==> config.mk <==
export PLATFORM = asap7
export DESIGN_NAME = tc_operand_stream_tx
export DESIGN_NICKNAME = d
export VERILOG_FILES = /design/src/rtl/tc_operand_stream_tx.sv
export SDC_FILE = /design/constraint.sdc
export NUM_CORES = 1
export LEC_CHECK = 0
export BUFFER_PORTS_ARGS = -buffer_cell BUFx2_ASAP7_75t_R
export CORE_MARGIN = 1
export CORE_UTILIZATION = 58
export CORNER = TC
export CTS_BUF_LIST = BUFx8_ASAP7_75t_R
export DETAILED_ROUTE_END_ITERATION = 16
export PLACE_DENSITY = 0.81
export SLEW_MARGIN = 20
export SYNTH_ARGS = -nofsm -noshare
export SYNTH_HDL_FRONTEND = slang
export SYNTH_SLANG_ARGS = --single-unit
export TNS_END_PERCENT = 30
==> constraint.sdc <==
# times in ps, capacitances in fF
create_clock -name clk -period 540 [get_ports clk]
set_input_delay 81 -clock clk [delete_from_list [all_inputs] [get_ports clk]]
set_output_delay 81 -clock clk [all_outputs]
set_load 2 [all_outputs]
==> src/rtl/tc_operand_stream_tx.sv <==
// Operand-SRAM to AXI-Stream transmitter feeding one tensor-core operand port.
// Reads num_beats consecutive words into a 2-entry FIFO and streams them out with tlast.
module tc_operand_stream_tx #(
    parameter int DATA_WIDTH = 256,
    parameter int ADDR_WIDTH = 10,
    parameter int CNT_WIDTH  = 8
) (
    input  logic                  clk,
    input  logic                  rst_n,
    input  logic                  start,
    input  logic [ADDR_WIDTH-1:0] base_addr,
    input  logic [CNT_WIDTH-1:0]  num_beats,
    input  logic                  abort,
    output logic                  busy,
    output logic                  done,
    output logic                  mem_rd_en,
    output logic [ADDR_WIDTH-1:0] mem_rd_addr,
    input  logic [DATA_WIDTH-1:0] mem_rd_data,
    output logic [DATA_WIDTH-1:0] m_axis_tdata,
    output logic                  m_axis_tvalid,
    output logic                  m_axis_tlast,
    input  logic                  m_axis_tready
);

    typedef enum logic [1:0] {
        IDLE,
        RUN,
        DONE
    } state_t;

    state_t                state, state_next;
    logic [ADDR_WIDTH-1:0] base_q;
    logic [CNT_WIDTH-1:0]  num_q;
    logic [CNT_WIDTH-1:0]  issued;
    logic [CNT_WIDTH-1:0]  sent;
    logic                  inflight;

    logic [DATA_WIDTH-1:0] fifo_mem [2];
    logic                  wr_ptr;
    logic                  rd_ptr;
    logic [1:0]            fifo_count;

    logic                  pop;
    logic                  push;
    logic                  last_beat;
    logic                  abort_run;
    logic [2:0]            occupancy;
    logic                  rd_req;

    assign m_axis_tvalid = (fifo_count != 2'd0);
    assign m_axis_tdata  = fifo_mem[rd_ptr];
    assign pop           = m_axis_tvalid && m_axis_tready;
    assign last_beat     = (sent == num_q - CNT_WIDTH'(1));
    assign m_axis_tlast  = m_axis_tvalid && last_beat;

    // A final-beat handshake wins over abort so the transfer ends with its tlast delivered.
    assign abort_run = abort && (state == RUN) && !(pop && last_beat);
    assign push      = inflight && !abort_run;

    // Words held or on their way back; a read is allowed if a slot frees by the response cycle.
    assign occupancy = 3'(fifo_count) + 3'(inflight);
    assign rd_req    = (state == RUN) && !abort_run && (issued < num_q)
                       && (occupancy < 3'd2 + 3'(pop));

    assign mem_rd_en   = rd_req;
    assign mem_rd_addr = base_q + ADDR_WIDTH'(issued);
    assign busy        = (state != IDLE);
    assign done        = (state == DONE);

    // NOTE: every output of a combinational block gets a default first, so no latch is inferred.
    always_comb begin
        state_next = state;
        case (state)
            IDLE: begin
                if (start) begin
                    state_next = (num_beats == '0) ? DONE : RUN;
                end
            end
            RUN: begin
                if (abort_run || (pop && last_beat)) begin
                    state_next = DONE;
                end
            end
            DONE:    state_next = IDLE;
            default: state_next = IDLE;
        endcase
    end

    // NOTE: sequential state uses non-blocking assignments so all registers update together at the edge.
    always_ff @(posedge clk or negedge rst_n) begin
        if (!rst_n) begin
            state    <= IDLE;
            base_q   <= '0;
            num_q    <= '0;
            issued   <= '0;
            sent     <= '0;
            inflight <= 1'b0;
        end else begin
            state    <= state_next;
            inflight <= rd_req;
            if (state == IDLE && start) begin
                base_q <= base_addr;
                num_q  <= num_beats;
                issued <= '0;
                sent   <= '0;
            end else if (state == RUN) begin
                if (rd_req) begin
                    issued <= issued + CNT_WIDTH'(1);
                end
                if (pop) begin
                    sent <= sent + CNT_WIDTH'(1);
                end
            end
        end
    end

    // NOTE: the FIFO storage is reset because its head drives m_axis_tdata, which must read 0 out of reset.
    always_ff @(posedge clk or negedge rst_n) begin
        if (!rst_n) begin
            fifo_mem[0] <= '0;
            fifo_mem[1] <= '0;
            wr_ptr      <= 1'b0;
            rd_ptr      <= 1'b0;
            fifo_count  <= 2'd0;
        end else if (abort_run) begin
            wr_ptr     <= 1'b0;
            rd_ptr     <= 1'b0;
            fifo_count <= 2'd0;
        end else begin
            if (push) begin
                fifo_mem[wr_ptr] <= mem_rd_data;
                wr_ptr           <= ~wr_ptr;
            end
            if (pop) begin
                rd_ptr <= ~rd_ptr;
            end
            fifo_count <= fifo_count + 2'(push) - 2'(pop);
        end
    end

endmodule

-- Yosys cells after proc, flatten, opt, wreduce, memory -nomap -nowiden
Index checks and enable logic that the tools add are counted.
- memory bits (writable): 0
- latch bits: 0
- memories kept: 0
- bits in registers: 553
- output and inout bits: 271
- word-level logic and storage cells: 82
- input port bits: 279
- bits in read-only memories: 0
- reduce and logical (&&, ||, !) cells: 27
- bitwise operators: 5
- $mul: 0
- equal/unequal tests: 5
- shift operators: 0
- div/mod/pow operators: 0
- muxes and demuxes: 21
- $add $sub $neg: 8
- magnitude comparators: 5
- operators with widths (cell ; count):
    two-way mux 256 bit ; 4
    bitwise mux 512 bit ; 1
    demux 256 bit (select 1 bit) ; 1
    two-way mux 8 bit ; 6
    adder 8 x 1 -> 8 bit (second input constant) ; 2
    nonzero test 2 bit ; 7
    logical AND 1 bit ; 11
    adder 10 x 8 -> 10 bit ; 1
    == test 8 bit ; 1
    logical NOT 8 bit ; 1
    < comparator 8 bit ; 1
    two-way mux 2 bit ; 4
    AND reduction 2 bit ; 4
    subtractor 8 x 1 -> 8 bit (second input constant) ; 1
    greater-or-equal comparator 2 bit (second input constant) ; 2
    two-way mux 1 bit ; 4
    NOT 1 -> 2 bit ; 2
    one-hot mux 2 bit (2 select lines) ; 1
    adder 2 x 1 -> 3 bit ; 1
    adder 2 x 1 -> 3 bit (first input constant) ; 1
    < comparator 3 bit ; 1
    NOT 1 bit ; 3
    adder 2 x 1 -> 2 bit ; 1
    == test 2 x 1 -> 1 bit (second input constant) ; 1
    other kinds (8) ; 9

-- Depth between registers and ports, before layout
Gate-level depths: netlist of the first run.
- depth in word-level cells: 12
- gate-level depth with buffers: 13
- mapped depth without buffers: 12

-- Worst setup path before layout of the first run
OpenSTA, ideal clock, no wires.
- path kind: flip-flop to output port
- start point: register issued[1]
- end point: output port mem_rd_addr[9]
- cell stages (with the launch flop): 13
- setup slack: 55.4 ps
- arrival time: 403.6 ps
- required time: 459.0 ps
- path buffers: 0
- cells stage by stage: DFFASRHQNx1 > INVx1 > FAx1 > MAJx2 > MAJx2 > INVx1 > FAx1 > MAJx2 > MAJx2 > INVx1 > FAx1 > NOR2x1 > XNOR2x2
- cells in the longest elaborated chain, start to end: 1
- RTL lines (element ; RTL line ; RTL):
    start, declared ; 34 ; logic [CNT_WIDTH-1:0] issued;
    start signal, assigned ; 108 ; issued <= issued + CNT_WIDTH'(1);
    adder 10 x 8 -> 10 bit ; 66 ; assign mem_rd_addr = base_q + ADDR_WIDTH'(issued);
    end, declared ; 17 ; output logic [ADDR_WIDTH-1:0] mem_rd_addr,
Every way passes these cells.

-- Worst setup path in the final report of the first run
- start point: register base_q[0]
- end point: output port mem_rd_addr[9]
- cells in the longest elaborated chain, start to end: 1
- RTL lines (element ; RTL line ; RTL):
    start, declared ; 32 ; logic [ADDR_WIDTH-1:0] base_q;
    start signal, assigned ; 102 ; base_q <= base_addr;
    adder 10 x 8 -> 10 bit ; 66 ;
Every way passes these cells.

==> run summary, run 1 <==
==================================================================================
Rel. slew slack                                                              0.129
Count of state elements after synthesis                                        553
Dominant delay contributor by cell family on the critical path         adder cells
Max frequency                                                             1.81 GHz
Aggregate routed wire length                                               9370 um
Iter 0 DRT Violations                                                          667
Routed length on M4                                                        1660 um
Slew Viols, Final                                                                0
GR Util All Layers                                                           0.133
Commonest cells in the synthesized netlist                            553 x DFFASRHQNx1, 510 x AOI21x1, 469 x AO21x1, 289 x INVx1, 272 x NAND2x1
Most Used Layer, Global Route                                                   M2
Most frequently used cell type in the post-synthesis netlist           DFFASRHQNx1
Routability cong.                                                            0.580
Total congestion overflow after global routing                                   0
Logic depth of the worst path, buffers included                                 13
Wire length the detailed router placed on M2                               2810 um
Worst setup path category                                                  reg2out
First-pass GRT wire length                                                14500 um
Max-cap check violation count                                                    0
# rows                                                                          99
GR Layer Usage M3                                                            0.256
Sinks on the clock net                                                         553
Final setup violation count                                                      1
Synth cell types                                                                42
Hold-fix buffers at CTS                                                          0
Setup WS pre-CTS                                                           42.1 ps
Fin. Hold Viols                                                                  0
Count of input and output buffers                                              549
Clock latency of the later-clocked register in the worst-skew pair           90 ps
Net count of the finished layout                                              4105
Number of iterations in the first detailed-routing pass                          4
Fin crit share                                                                1.02
Tightest Pin Transition                                                     279 ps
Fill cell instance count of the final layout                                  3639
Detailed-placement wirelength estimate                                     6560 um
Via density per instance                                                      7.25
Source of the worst hold timing path                                  base_addr[8]
Power per cell area                                                   14500 nW/um2
Leading cell types by total area after synthesis                      DFFASRHQNx1 50%, AOI21x1 14%, AO21x1 9.8%, OA21x2 6.4%, NAND2x1 5.7%
Final min period                                                            552 ps
Initial standard-cell utilization of the core                                0.584
Die Width                                                                  28.9 um
Type of element capturing the critical path                            output port
M3 Routed Length                                                           4440 um
Global-route M2 utilization                                                  0.301
Depth of the worst hold-timing path                                              2
Core region area                                                           716 um2
Setup slack on the worst flop-to-flop path                                   37 ps
DIE AREA                                                                   832 um2
Ys flop type                                                           DFFASRHQNx1
# IOs                                                                          550
Post-route worst setup slack                                              -11.5 ps
TritonCTS clock tree                                                          done
Cell Area, Synth                                                           418 um2
Residual DRC                                                                     0
Layout Utilization                                                           0.694
Number of buffers and inverters on the critical path                             3
Total power draw                                                           7.21 mW
Post-Synthesis Mean Instance Area                                        0.149 um2
Depth of the worst register-to-register path                                     9
Maximum number of pins on one net before global-route repair                   129
H-Tree Depth                                                                     3
Total vias in the final route                                                29800
Clock Skews                                                                6.72 ps
Number of warnings issued by yosys                                               1
Vias in the first global route                                               27100
End of the worst register-to-register path                            fifo_mem[92]$_DFFE_PN0P_
Nature of the critical path startpoint                                   flip-flop
Most common cell type on the critical path                                   MAJx2
Endpoint of the worst hold-timing path                                base_q[8]$_DFFE_PN0P_
Worst hold path type                                                        in2reg
Endpoint required time on the critical path                                 459 ps
Synth Instances                                                               2810
Longest individual stage delay on the worst path                             63 ps
Pleak                                                                       312 nW
Fraction of post-synthesis cell area in the top cell type by area            0.501
Footprint of the multi-input gates                                         176 um2
Share of synthesized registers carrying an async set or reset                 1.00
Result of the run                                                     finished with violations
Vertical die dimension                                                     28.9 um
Sequential cell area fraction in the yosys report                            0.501
R2r startpoint                                                        num_q[3]$_DFFE_PN0P_
List of cells traversed by the critical path                          NOR2x1 -> FAx1 -> MAJx2 -> MAJx2 -> INVx2 -> FAx1 -> MAJx2 -> MAJx2 -> INVx2 -> FAx1 -> NOR2x1 -> XNOR2x2 -> BUFx6f
Total clock buffers created by CTS                                              68
Max Root-Sink Buffers                                                            3
CTS clk-pin slew, worst paths                                                14 ps
Violated checks                                                       negative setup slack
Combined flip-flop and latch cell area                                     210 um2
GR M4 Demand/Resource                                                       0.0636
Peak supply drop                                                           7410 uV
WL/cell                                                                    2.28 um
Area overhead of the layout relative to synthesis                            18.9%
Cell accounting for the most synthesized area                          DFFASRHQNx1
Diode insertion count for antenna repair                                         0
Proportion of layout cells with a drive suffix above 1                       0.292
Crit Path Max Fanout                                                             2
Clock root buffer master                                                     BUFx8
Master of the slowest instance on the critical path                    DFFASRHQNx1
Critical path data arrival time                                             471 ps
Unrepaired setup endpoints after global routing                               true
Remaining number of nets flagged by the antenna check after routing              0
==================================================================================
## report_power, final
part | switching, mW | internal, mW
Combinational | 1.81 | 1.82
Sequential | 0.525 | 2.09
Clock | 0.433 | 0.531
Total | 2.77 | 4.44
## placed cells by master (no fill, tap or decap), types with 4 or more instances in the layout
master | netlist | layout
INVx3 | 0 | 5
BUFx6f | 15 | 29
TIEHIx1 | 1 | 553
BUFx10 | 0 | 7
XOR2x2 | 8 | 8
AO21x2 | 70 | 71
BUFx8 | 3 | 84
FAx1 | 5 | 5
OA21x2 | 262 | 262
AND2x2 | 29 | 29
AOI21x1 | 510 | 510
OA211x2 | 9 | 9
BUFx3 | 53 | 37
NOR2x1 | 23 | 23
AND4x1 | 5 | 5
OR3x1 | 8 | 8
AO21x1 | 469 | 468
AO31x2 | 4 | 4
INVx1 | 289 | 308
DFFASRHQNx1 | 553 | 553
INVx2 | 0 | 8
AND3x1 | 13 | 13
XNOR2x2 | 14 | 14
BUFx2 | 154 | 545
MAJx2 | 4 | 4
AO22x1 | 5 | 5
NAND2x1 | 272 | 272
BUFx24 | 0 | 6
## area by class of cell
type,count,share of cell area
tie cells,553,0.0487
inverters,289,0.0255
well taps,248,0.0145
flip-flops and latches,553,0.422
repair buffers,625,0.103
multi-input cells,1731,0.353
clock inverters,33,0.00343
clock buffers,83,0.0292
## through the flow
step / TNS, ps / std cells / area, um2 / hold WS [ps]
floorplan: 0 / 3362 / 442 / 59.8
global placement: 0 / 3985 / 477 / 64.8
detailed placement: 0 / 3985 / 477 / 65.2
CTS: -43.0 / 4105 / 494 / 3.78
global route: -45.9 / 4115 / 497 / 4.24
finish: -11.5 / 4115 / 497 / 11.4
## metal layers
layer  vias up  share of wire
M7           -              0
M3        2321           0.47
M2       16300           0.30
M5           4          0.048
M1       10800              -
M6           0              0
M4         408           0.18
## logic make-up after synthesis
family,synth area share
flops,0.501
buf+inv,0.0784
xor+xnor,0.00927
fa+ha+maj,0.00370
compound gates,0.331
other cells,0.000105
simple gates,0.0764
## worst max-delay path by stage
stage	startpoint	slack, ps	end
floorplan	issued[1]$_DFFE_PN0P_	55	mem_rd_addr[9]
global placement	issued[1]$_DFFE_PN0P_	47	mem_rd_addr[9]
detailed placement	issued[1]$_DFFE_PN0P_	42	mem_rd_addr[9]
CTS	issued[1]$_DFFE_PN0P_	-26	mem_rd_addr[9]
global route	base_q[0]$_DFFE_PN0P_	-27	mem_rd_addr[9]
finish	base_q[0]$_DFFE_PN0P_	-12	mem_rd_addr[9]
## registers in the layout, summed over array words and instances (netlist names)
register    count
issued          8
base_q         10
wr_ptr          1
state           2
fifo_count      2
inflight        1
num_q           8
sent            8
fifo_mem      512
rd_ptr          1
## worst register-to-register path, delay by kind of cell, from the launching register on
family,cells,stage delay [ps]
DFF,1,88
AOI/OAI and AO/OA,3,169
buffers and inverters,2,94
and+or+nand+nor,3,118
xor gates and xnor gates,1,25
## what timing repair did
action                     CTS  global route
setup buffers                4             2
pin swaps                    6             5
setup endpoints to repair    4             4
resized for setup            6             1
Power figures use the tool's default switching activity.
==> run 2, diff against run 1 <==
--- a/config.mk
+++ b/config.mk
@@ -5,11 +5,12 @@
 export SDC_FILE = /design/constraint.sdc
 export NUM_CORES = 1
 export LEC_CHECK = 0
-export BUFFER_PORTS_ARGS = -buffer_cell BUFx2_ASAP7_75t_R
+export BUFFER_PORTS_ARGS = -buffer_cell BUFx4_ASAP7_75t_R
 export CORE_MARGIN = 1
 export CORE_UTILIZATION = 58
 export CORNER = TC
 export CTS_BUF_LIST = BUFx8_ASAP7_75t_R
+export CTS_CLUSTER_SIZE = 10
 export DETAILED_ROUTE_END_ITERATION = 16
 export PLACE_DENSITY = 0.81
 export SLEW_MARGIN = 20
==> run 2 against run 1 <==
Compared with the run above:
- the run still ends with negative setup slack unresolved
- global-route usage up 0.91 points
- sequential share of layout area shrank 1.1 points
- clock skew shrank 0.13 ps
- combinational power increased by 8.5%
- critical path type unchanged
- critical endpoint is now mem_rd_addr[8]
- largest power group unchanged
==> run summary, run 2 (synthesis results as in run 1) <==
==================================================================================
Slew Viols, Final                                                                0
Proportion of power drawn by the clock network                               0.122
Proportion of layout cells with a drive suffix above 1                       0.286
GR Util All Layers                                                           0.142
Iter 0 DRT Violations                                                          655
Power share of the sequential group                                          0.351
Setup WS pre-CTS                                                           41.3 ps
# rows                                                                          99
Worst setup path category                                                  reg2out
Max frequency                                                             1.77 GHz
Footprint of the multi-input gates                                         176 um2
Fin crit share                                                                1.05
Detailed-placement wirelength estimate                                     6940 um
Total power draw                                                           7.48 mW
First-pass GRT wire length                                                15400 um
Net Sw Power                                                               2.81 mW
DIE AREA                                                                   832 um2
Fin. Hold Viols                                                                  0
Number of iterations in the first detailed-routing pass                          4
Area of placed instances                                                   494 um2
Via density per instance                                                      7.41
Most common cell type on the critical path                                   MAJx2
M3 Routed Length                                                           4830 um
Final instance area                                                        510 um2
Commonest non-fill, non-tap cells in the layout                       553 x DFFASRHQNx1, 553 x TIEHIx1, 545 x BUFx4
Total vias in the final route                                                30400
Max Root-Sink Buffers                                                            3
Combined flip-flop and latch cell area                                     210 um2
Sw Ratio                                                                     0.375
Power per cell area                                                   14700 nW/um2
Initial standard-cell utilization of the core                                0.584
Critical path data arrival time                                             485 ps
Clock root buffer master                                                     BUFx8
WL/cell                                                                    2.43 um
Final setup violation count                                                      3
Worst hold path type                                                      in2async
Count of input and output buffers                                              549
Fill cell instance count of the final layout                                  3515
Sinks on the clock net                                                         553
Wire length the detailed router placed on M2                               2980 um
List of cells traversed by the critical path                          NOR2x1 -> FAx1 -> MAJx2 -> MAJx2 -> INVx2 -> FAx1 -> MAJx2 -> MAJx2 -> INVx2 -> FAx1 -> BUFx3 -> XOR2x2 -> BUFx6f
Registers with the most flip-flops                                    fifo_mem (512), base_q (10)
Clock latency of the later-clocked register in the worst-skew pair           90 ps
Unrepaired setup endpoints after global routing                               true
Rel. slew slack                                                              0.197
Type of element capturing the critical path                            output port
Remaining number of nets flagged by the antenna check after routing              0
Final min period                                                            566 ps
Crit Path Max Fanout                                                             2
TritonCTS clock tree                                                          done
Number of buffers and inverters on the critical path                             4
Routability cong.                                                            0.575
Violated checks                                                       negative setup slack
Max-cap check violation count                                                    0
Peak supply drop                                                           7020 uV
Core region area                                                           716 um2
Post-route worst setup slack                                              -26.1 ps
Die Width                                                                  28.9 um
Vias in the first global route                                               28500
Longest individual stage delay on the worst path                             63 ps
Maximum number of pins on one net before global-route repair                   127
Vertical die dimension                                                     28.9 um
CTS clk-pin slew, worst paths                                                14 ps
Master of the slowest instance on the critical path                    DFFASRHQNx1
Largest register FFs                                                           512
Net count of the finished layout                                              4096
# IOs                                                                          550
Clock Skews                                                                6.59 ps
Most flop-heavy register                                                  fifo_mem
Total clock buffers created by CTS                                              69
Total congestion overflow after global routing                                   0
Fin Setup TNS                                                             -56.2 ps
Aggregate routed wire length                                               9970 um
Result of the run                                                     finished with violations
Routed length on M4                                                        1630 um
Tightest Pin Transition                                                     257 ps
Dominant delay contributor by cell family on the critical path         adder cells
Diode insertion count for antenna repair                                         0
Cell internal power dissipation                                            4.67 mW
Area overhead of the layout relative to synthesis                            22.0%
H-Tree Depth                                                                     3
Share of power burned in combinational logic                                 0.527
Pleak                                                                       333 nW
Nature of the critical path startpoint                                   flip-flop
Endpoint required time on the critical path                                 459 ps
Residual DRC                                                                     0
==================================================================================
-- run 2: cell types whose count changed in the layout (fill, tap and decap cells not counted), sizes merged --
cell	change
INV	+10
BUF	-18
-- run 2: power groups by stage --
stage          registers (mW)  clock network (mW)  logic, mW
3_5_place_dp             2.66                   0       3.92
3_3_place_gp             2.62                   0       3.85
4_1_cts                  2.63               0.914       3.94
6_report                 2.63               0.912       3.94
5_1_grt                  2.67               0.959       4.12
2_1_floorplan            2.59                   0       2.87
-- run 2: through the flow --
step                cells  hold slack (ps)  utilization
floorplan            3362             59.8            -
global placement     3980             65.2        0.688
detailed placement   3982             67.1        0.689
CTS                  4102             12.5        0.711
global route         4107             4.40        0.712
finish               4107             6.64        0.712
-- run 2: per-layer routing --
layer / vias to the layer above / GRT usage
M3: 2440 / 0.279
M1: 10800 / -
M5: 6 / 0.0466
M2: 16700 / 0.318
M4: 427 / 0.0628
M6: 0 / 0
M7: - / 0
-- run 2: layout make-up --
type / instances / area share
Inverter: 289 / 0.0249
Tie cell: 553 / 0.0474
Tap cell: 248 / 0.0142
Multi-Input combinational cell: 1731 / 0.345
Clock buffer: 75 / 0.0257
Clock inverter: 43 / 0.00397
Sequential cell: 553 / 0.411
Timing Repair Buffer: 615 / 0.128
-- run 2: path summary, 6_finish.rpt --
path                                       start                   endpoint  slack, ps  cells after the start
max                        base_q[0]$_DFFE_PN0P_             mem_rd_addr[8]        -26                     13
min                                        rst_n  fifo_mem[357]$_DFFE_PN0P_          7                      2
max reg2reg                 num_q[3]$_DFFE_PN0P_  fifo_mem[242]$_DFFE_PN0P_         29                      9
min reg2reg                issued[7]$_DFFE_PN0P_      issued[7]$_DFFE_PN0P_         68                      1
max in group asynchronous                  rst_n  fifo_mem[167]$_DFFE_PN0P_        335                      3
min in group clk                mem_rd_data[234]  fifo_mem[490]$_DFFE_PN0P_         19                      2
-- run 2: what timing repair did --
action	CTS	global route
pin swaps	8	5
endpoints found under the hold margin	25	0
resized for setup	8	0
endpoints found under the setup margin	4	4
setup buffers	1	1
hold buffers	1	0
==> run 3, diff against run 2 <==
--- a/config.mk
+++ b/config.mk
@@ -13,6 +13,7 @@
 export CTS_CLUSTER_SIZE = 10
 export DETAILED_ROUTE_END_ITERATION = 16
 export PLACE_DENSITY = 0.81
+export RECOVER_POWER = 50
 export SLEW_MARGIN = 20
 export SYNTH_ARGS = -nofsm -noshare
 export SYNTH_HDL_FRONTEND = slang
==> run 3 against run 2 <==
Compared with the run above:
- the run ends with max-capacitance violations, max-slew violations, negative setup slack unresolved
- clock skew down 0.21 ps
- setup slack gained 0.29 ps
- critical path depth stayed put
- combinational power is essentially flat
- register-to-register slack worse by 33 ps
- largest power group unchanged
- die area did not move
- clock power is essentially flat
- hold slack improved by 12 ps
- via count is essentially flat
- utilization decreased by 0.25 points
==> run summary, run 3 (synthesis results as in run 1) <==
==================================================================================
Vertical die dimension                                                     28.9 um
Fin. Hold Viols                                                                  0
Slew Viols, Final                                                              558
Nature of the critical path startpoint                                   flip-flop
Aggregate routed wire length                                               9980 um
Max-cap check violation count                                                    3
Iter 0 DRT Violations                                                          635
Die Width                                                                  28.9 um
Most common cell type on the critical path                                   MAJx2
Max Root-Sink Buffers                                                            3
Area overhead of the layout relative to synthesis                            21.5%
# rows                                                                          99
Hold_ws                                                                    19.0 ps
Peak supply drop                                                           7020 uV
Critical path data arrival time                                             485 ps
Residual DRC                                                                     0
Net count of the finished layout                                              4096
Number of buffers and inverters on the critical path                             4
Total clock buffers created by CTS                                              69
Post-route worst setup slack                                              -25.8 ps
Worst setup path category                                                  reg2out
Most flop-heavy register                                                  fifo_mem
Total congestion overflow after global routing                                   0
Setup WS pre-CTS                                                           41.3 ps
Fin Setup TNS                                                             -86.6 ps
Type of element capturing the critical path                            output port
Largest register FFs                                                           512
M3 Routed Length                                                           4860 um
CTS clk-pin slew, worst paths                                                15 ps
Unrepaired setup endpoints after global routing                               true
Diode insertion count for antenna repair                                         0
Vias in the first global route                                               28500
Power per cell area                                                   14700 nW/um2
Routability cong.                                                            0.575
Number of iterations in the first detailed-routing pass                          4
Rel. slew slack                                                             -0.528
Fill cell instance count of the final layout                                  3534
Crit Path Max Fanout                                                             2
GR Util All Layers                                                           0.142
TritonCTS clock tree                                                          done
Final min period                                                            566 ps
Layout Utilization                                                           0.710
Final setup violation count                                                     24
Max frequency                                                             1.77 GHz
# IOs                                                                          550
Non-filler instance count after layout                                        4107
Detailed-placement wirelength estimate                                     6940 um
Pleak                                                                       330 nW
Clock Skews                                                                6.38 ps
Total vias in the final route                                                30400
DIE AREA                                                                   832 um2
Endpoint required time on the critical path                                 459 ps
Fin crit share                                                                1.05
Count of input and output buffers                                              549
Worst hold path type                                                        in2reg
Maximum number of pins on one net before global-route repair                   127
Wire length the detailed router placed on M2                               2960 um
Post-placement cell count                                                     3982
List of cells traversed by the critical path                          NOR2x1 -> FAx1 -> MAJx2 -> MAJx2 -> INVx2 -> FAx1 -> MAJx2 -> MAJx2 -> INVx2 -> FAx1 -> BUFx3 -> XOR2x2 -> BUFx6f
Core region area                                                           716 um2
Violated checks                                                       max-capacitance violations, max-slew violations, negative setup slack
Longest individual stage delay on the worst path                             63 ps
Remaining number of nets flagged by the antenna check after routing              0
Master of the slowest instance on the critical path                    DFFASRHQNx1
Commonest non-fill, non-tap cells in the layout                       553 x DFFASRHQNx1, 553 x TIEHIx1, 545 x BUFx4
Result of the run                                                     finished with violations
WL/cell                                                                    2.43 um
Via density per instance                                                      7.41
Routed length on M4                                                        1640 um
Proportion of layout cells with a drive suffix above 1                       0.286
Sinks on the clock net                                                         553
First-pass GRT wire length                                                15400 um
Initial standard-cell utilization of the core                                0.584
Dominant delay contributor by cell family on the critical path         adder cells
Clock root buffer master                                                     BUFx8
Clock latency of the later-clocked register in the worst-skew pair           90 ps
H-Tree Depth                                                                     3
Tightest Pin Transition                                                     489 ps
Registers with the most flip-flops                                    fifo_mem (512), base_q (10)
==================================================================================
run 3: cell count changes in the layout (fill, tap and decap cells not counted):
cell	delta
BUFx2	+18
BUFx6f	-8
BUFx3	-6
BUFx10	-3
BUFx16f	-2
AND5x1	+1
AND5x2	-1
AO21x1	+1
AO21x2	-1
BUFx12	-1
BUFx4f	+1
BUFx5	+1
run 3: area by class of cell:
cell class | count | area (um2) | share of cell area
multi-input combinational | 1731 | 176 | 0.345
inverter | 289 | 12.7 | 0.0250
clock buffer | 75 | 13.1 | 0.0258
sequential | 553 | 210 | 0.413
timing repair buffer | 615 | 63.8 | 0.125
tap | 248 | 7.23 | 0.0142
clock inverter | 43 | 2.03 | 0.00399
tie | 553 | 24.2 | 0.0476
run 3: stage by stage:
stage               cell area [um2]  power (mW)
CTS                             509        7.48
finish                          508        7.47
global placement                493        6.48
global route                    508        7.73
floorplan                       442        5.45
detailed placement              494        6.58
run 3: worst paths after layout:
check                                 startpoint  slack [ps]                        end  cells after the start
setup / recovery           base_q[0]$_DFFE_PN0P_         -26             mem_rd_addr[8]                     13
hold / removal                  mem_rd_data[234]          19  fifo_mem[490]$_DFFE_PN0P_                      2
setup reg to reg            num_q[3]$_DFFE_PN0P_          -4  fifo_mem[242]$_DFFE_PN0P_                      9
hold reg to reg            issued[7]$_DFFE_PN0P_          68      issued[7]$_DFFE_PN0P_                      1
max in group asynchronous                  rst_n          49  fifo_mem[224]$_DFFE_PN0P_                      3
min in group asynchronous                  rst_n         104  fifo_mem[357]$_DFFE_PN0P_                      2
run 3: where the power goes:
part           internal, mW  switching, mW
Combinational          2.09           1.84
Clock                 0.484          0.427
Sequential             2.09          0.536
Total                  4.66           2.80
run 3: metal layers:
layer	vias up	GRT usage	share of wire
M1	10800	-	-
M2	16700	0.318	0.30
M3	2465	0.279	0.49
M4	428	0.0628	0.16
M5	6	0.0466	0.052
M6	0	0	0
M7	-	0	0
run 3: what timing repair did:
action	4_1_cts	5_1_grt
resized for setup	8	0
hold endpoints to repair	25	0
pin swaps	8	5
hold buffers	1	0
setup buffers	1	1
endpoints found under the setup margin	4	4
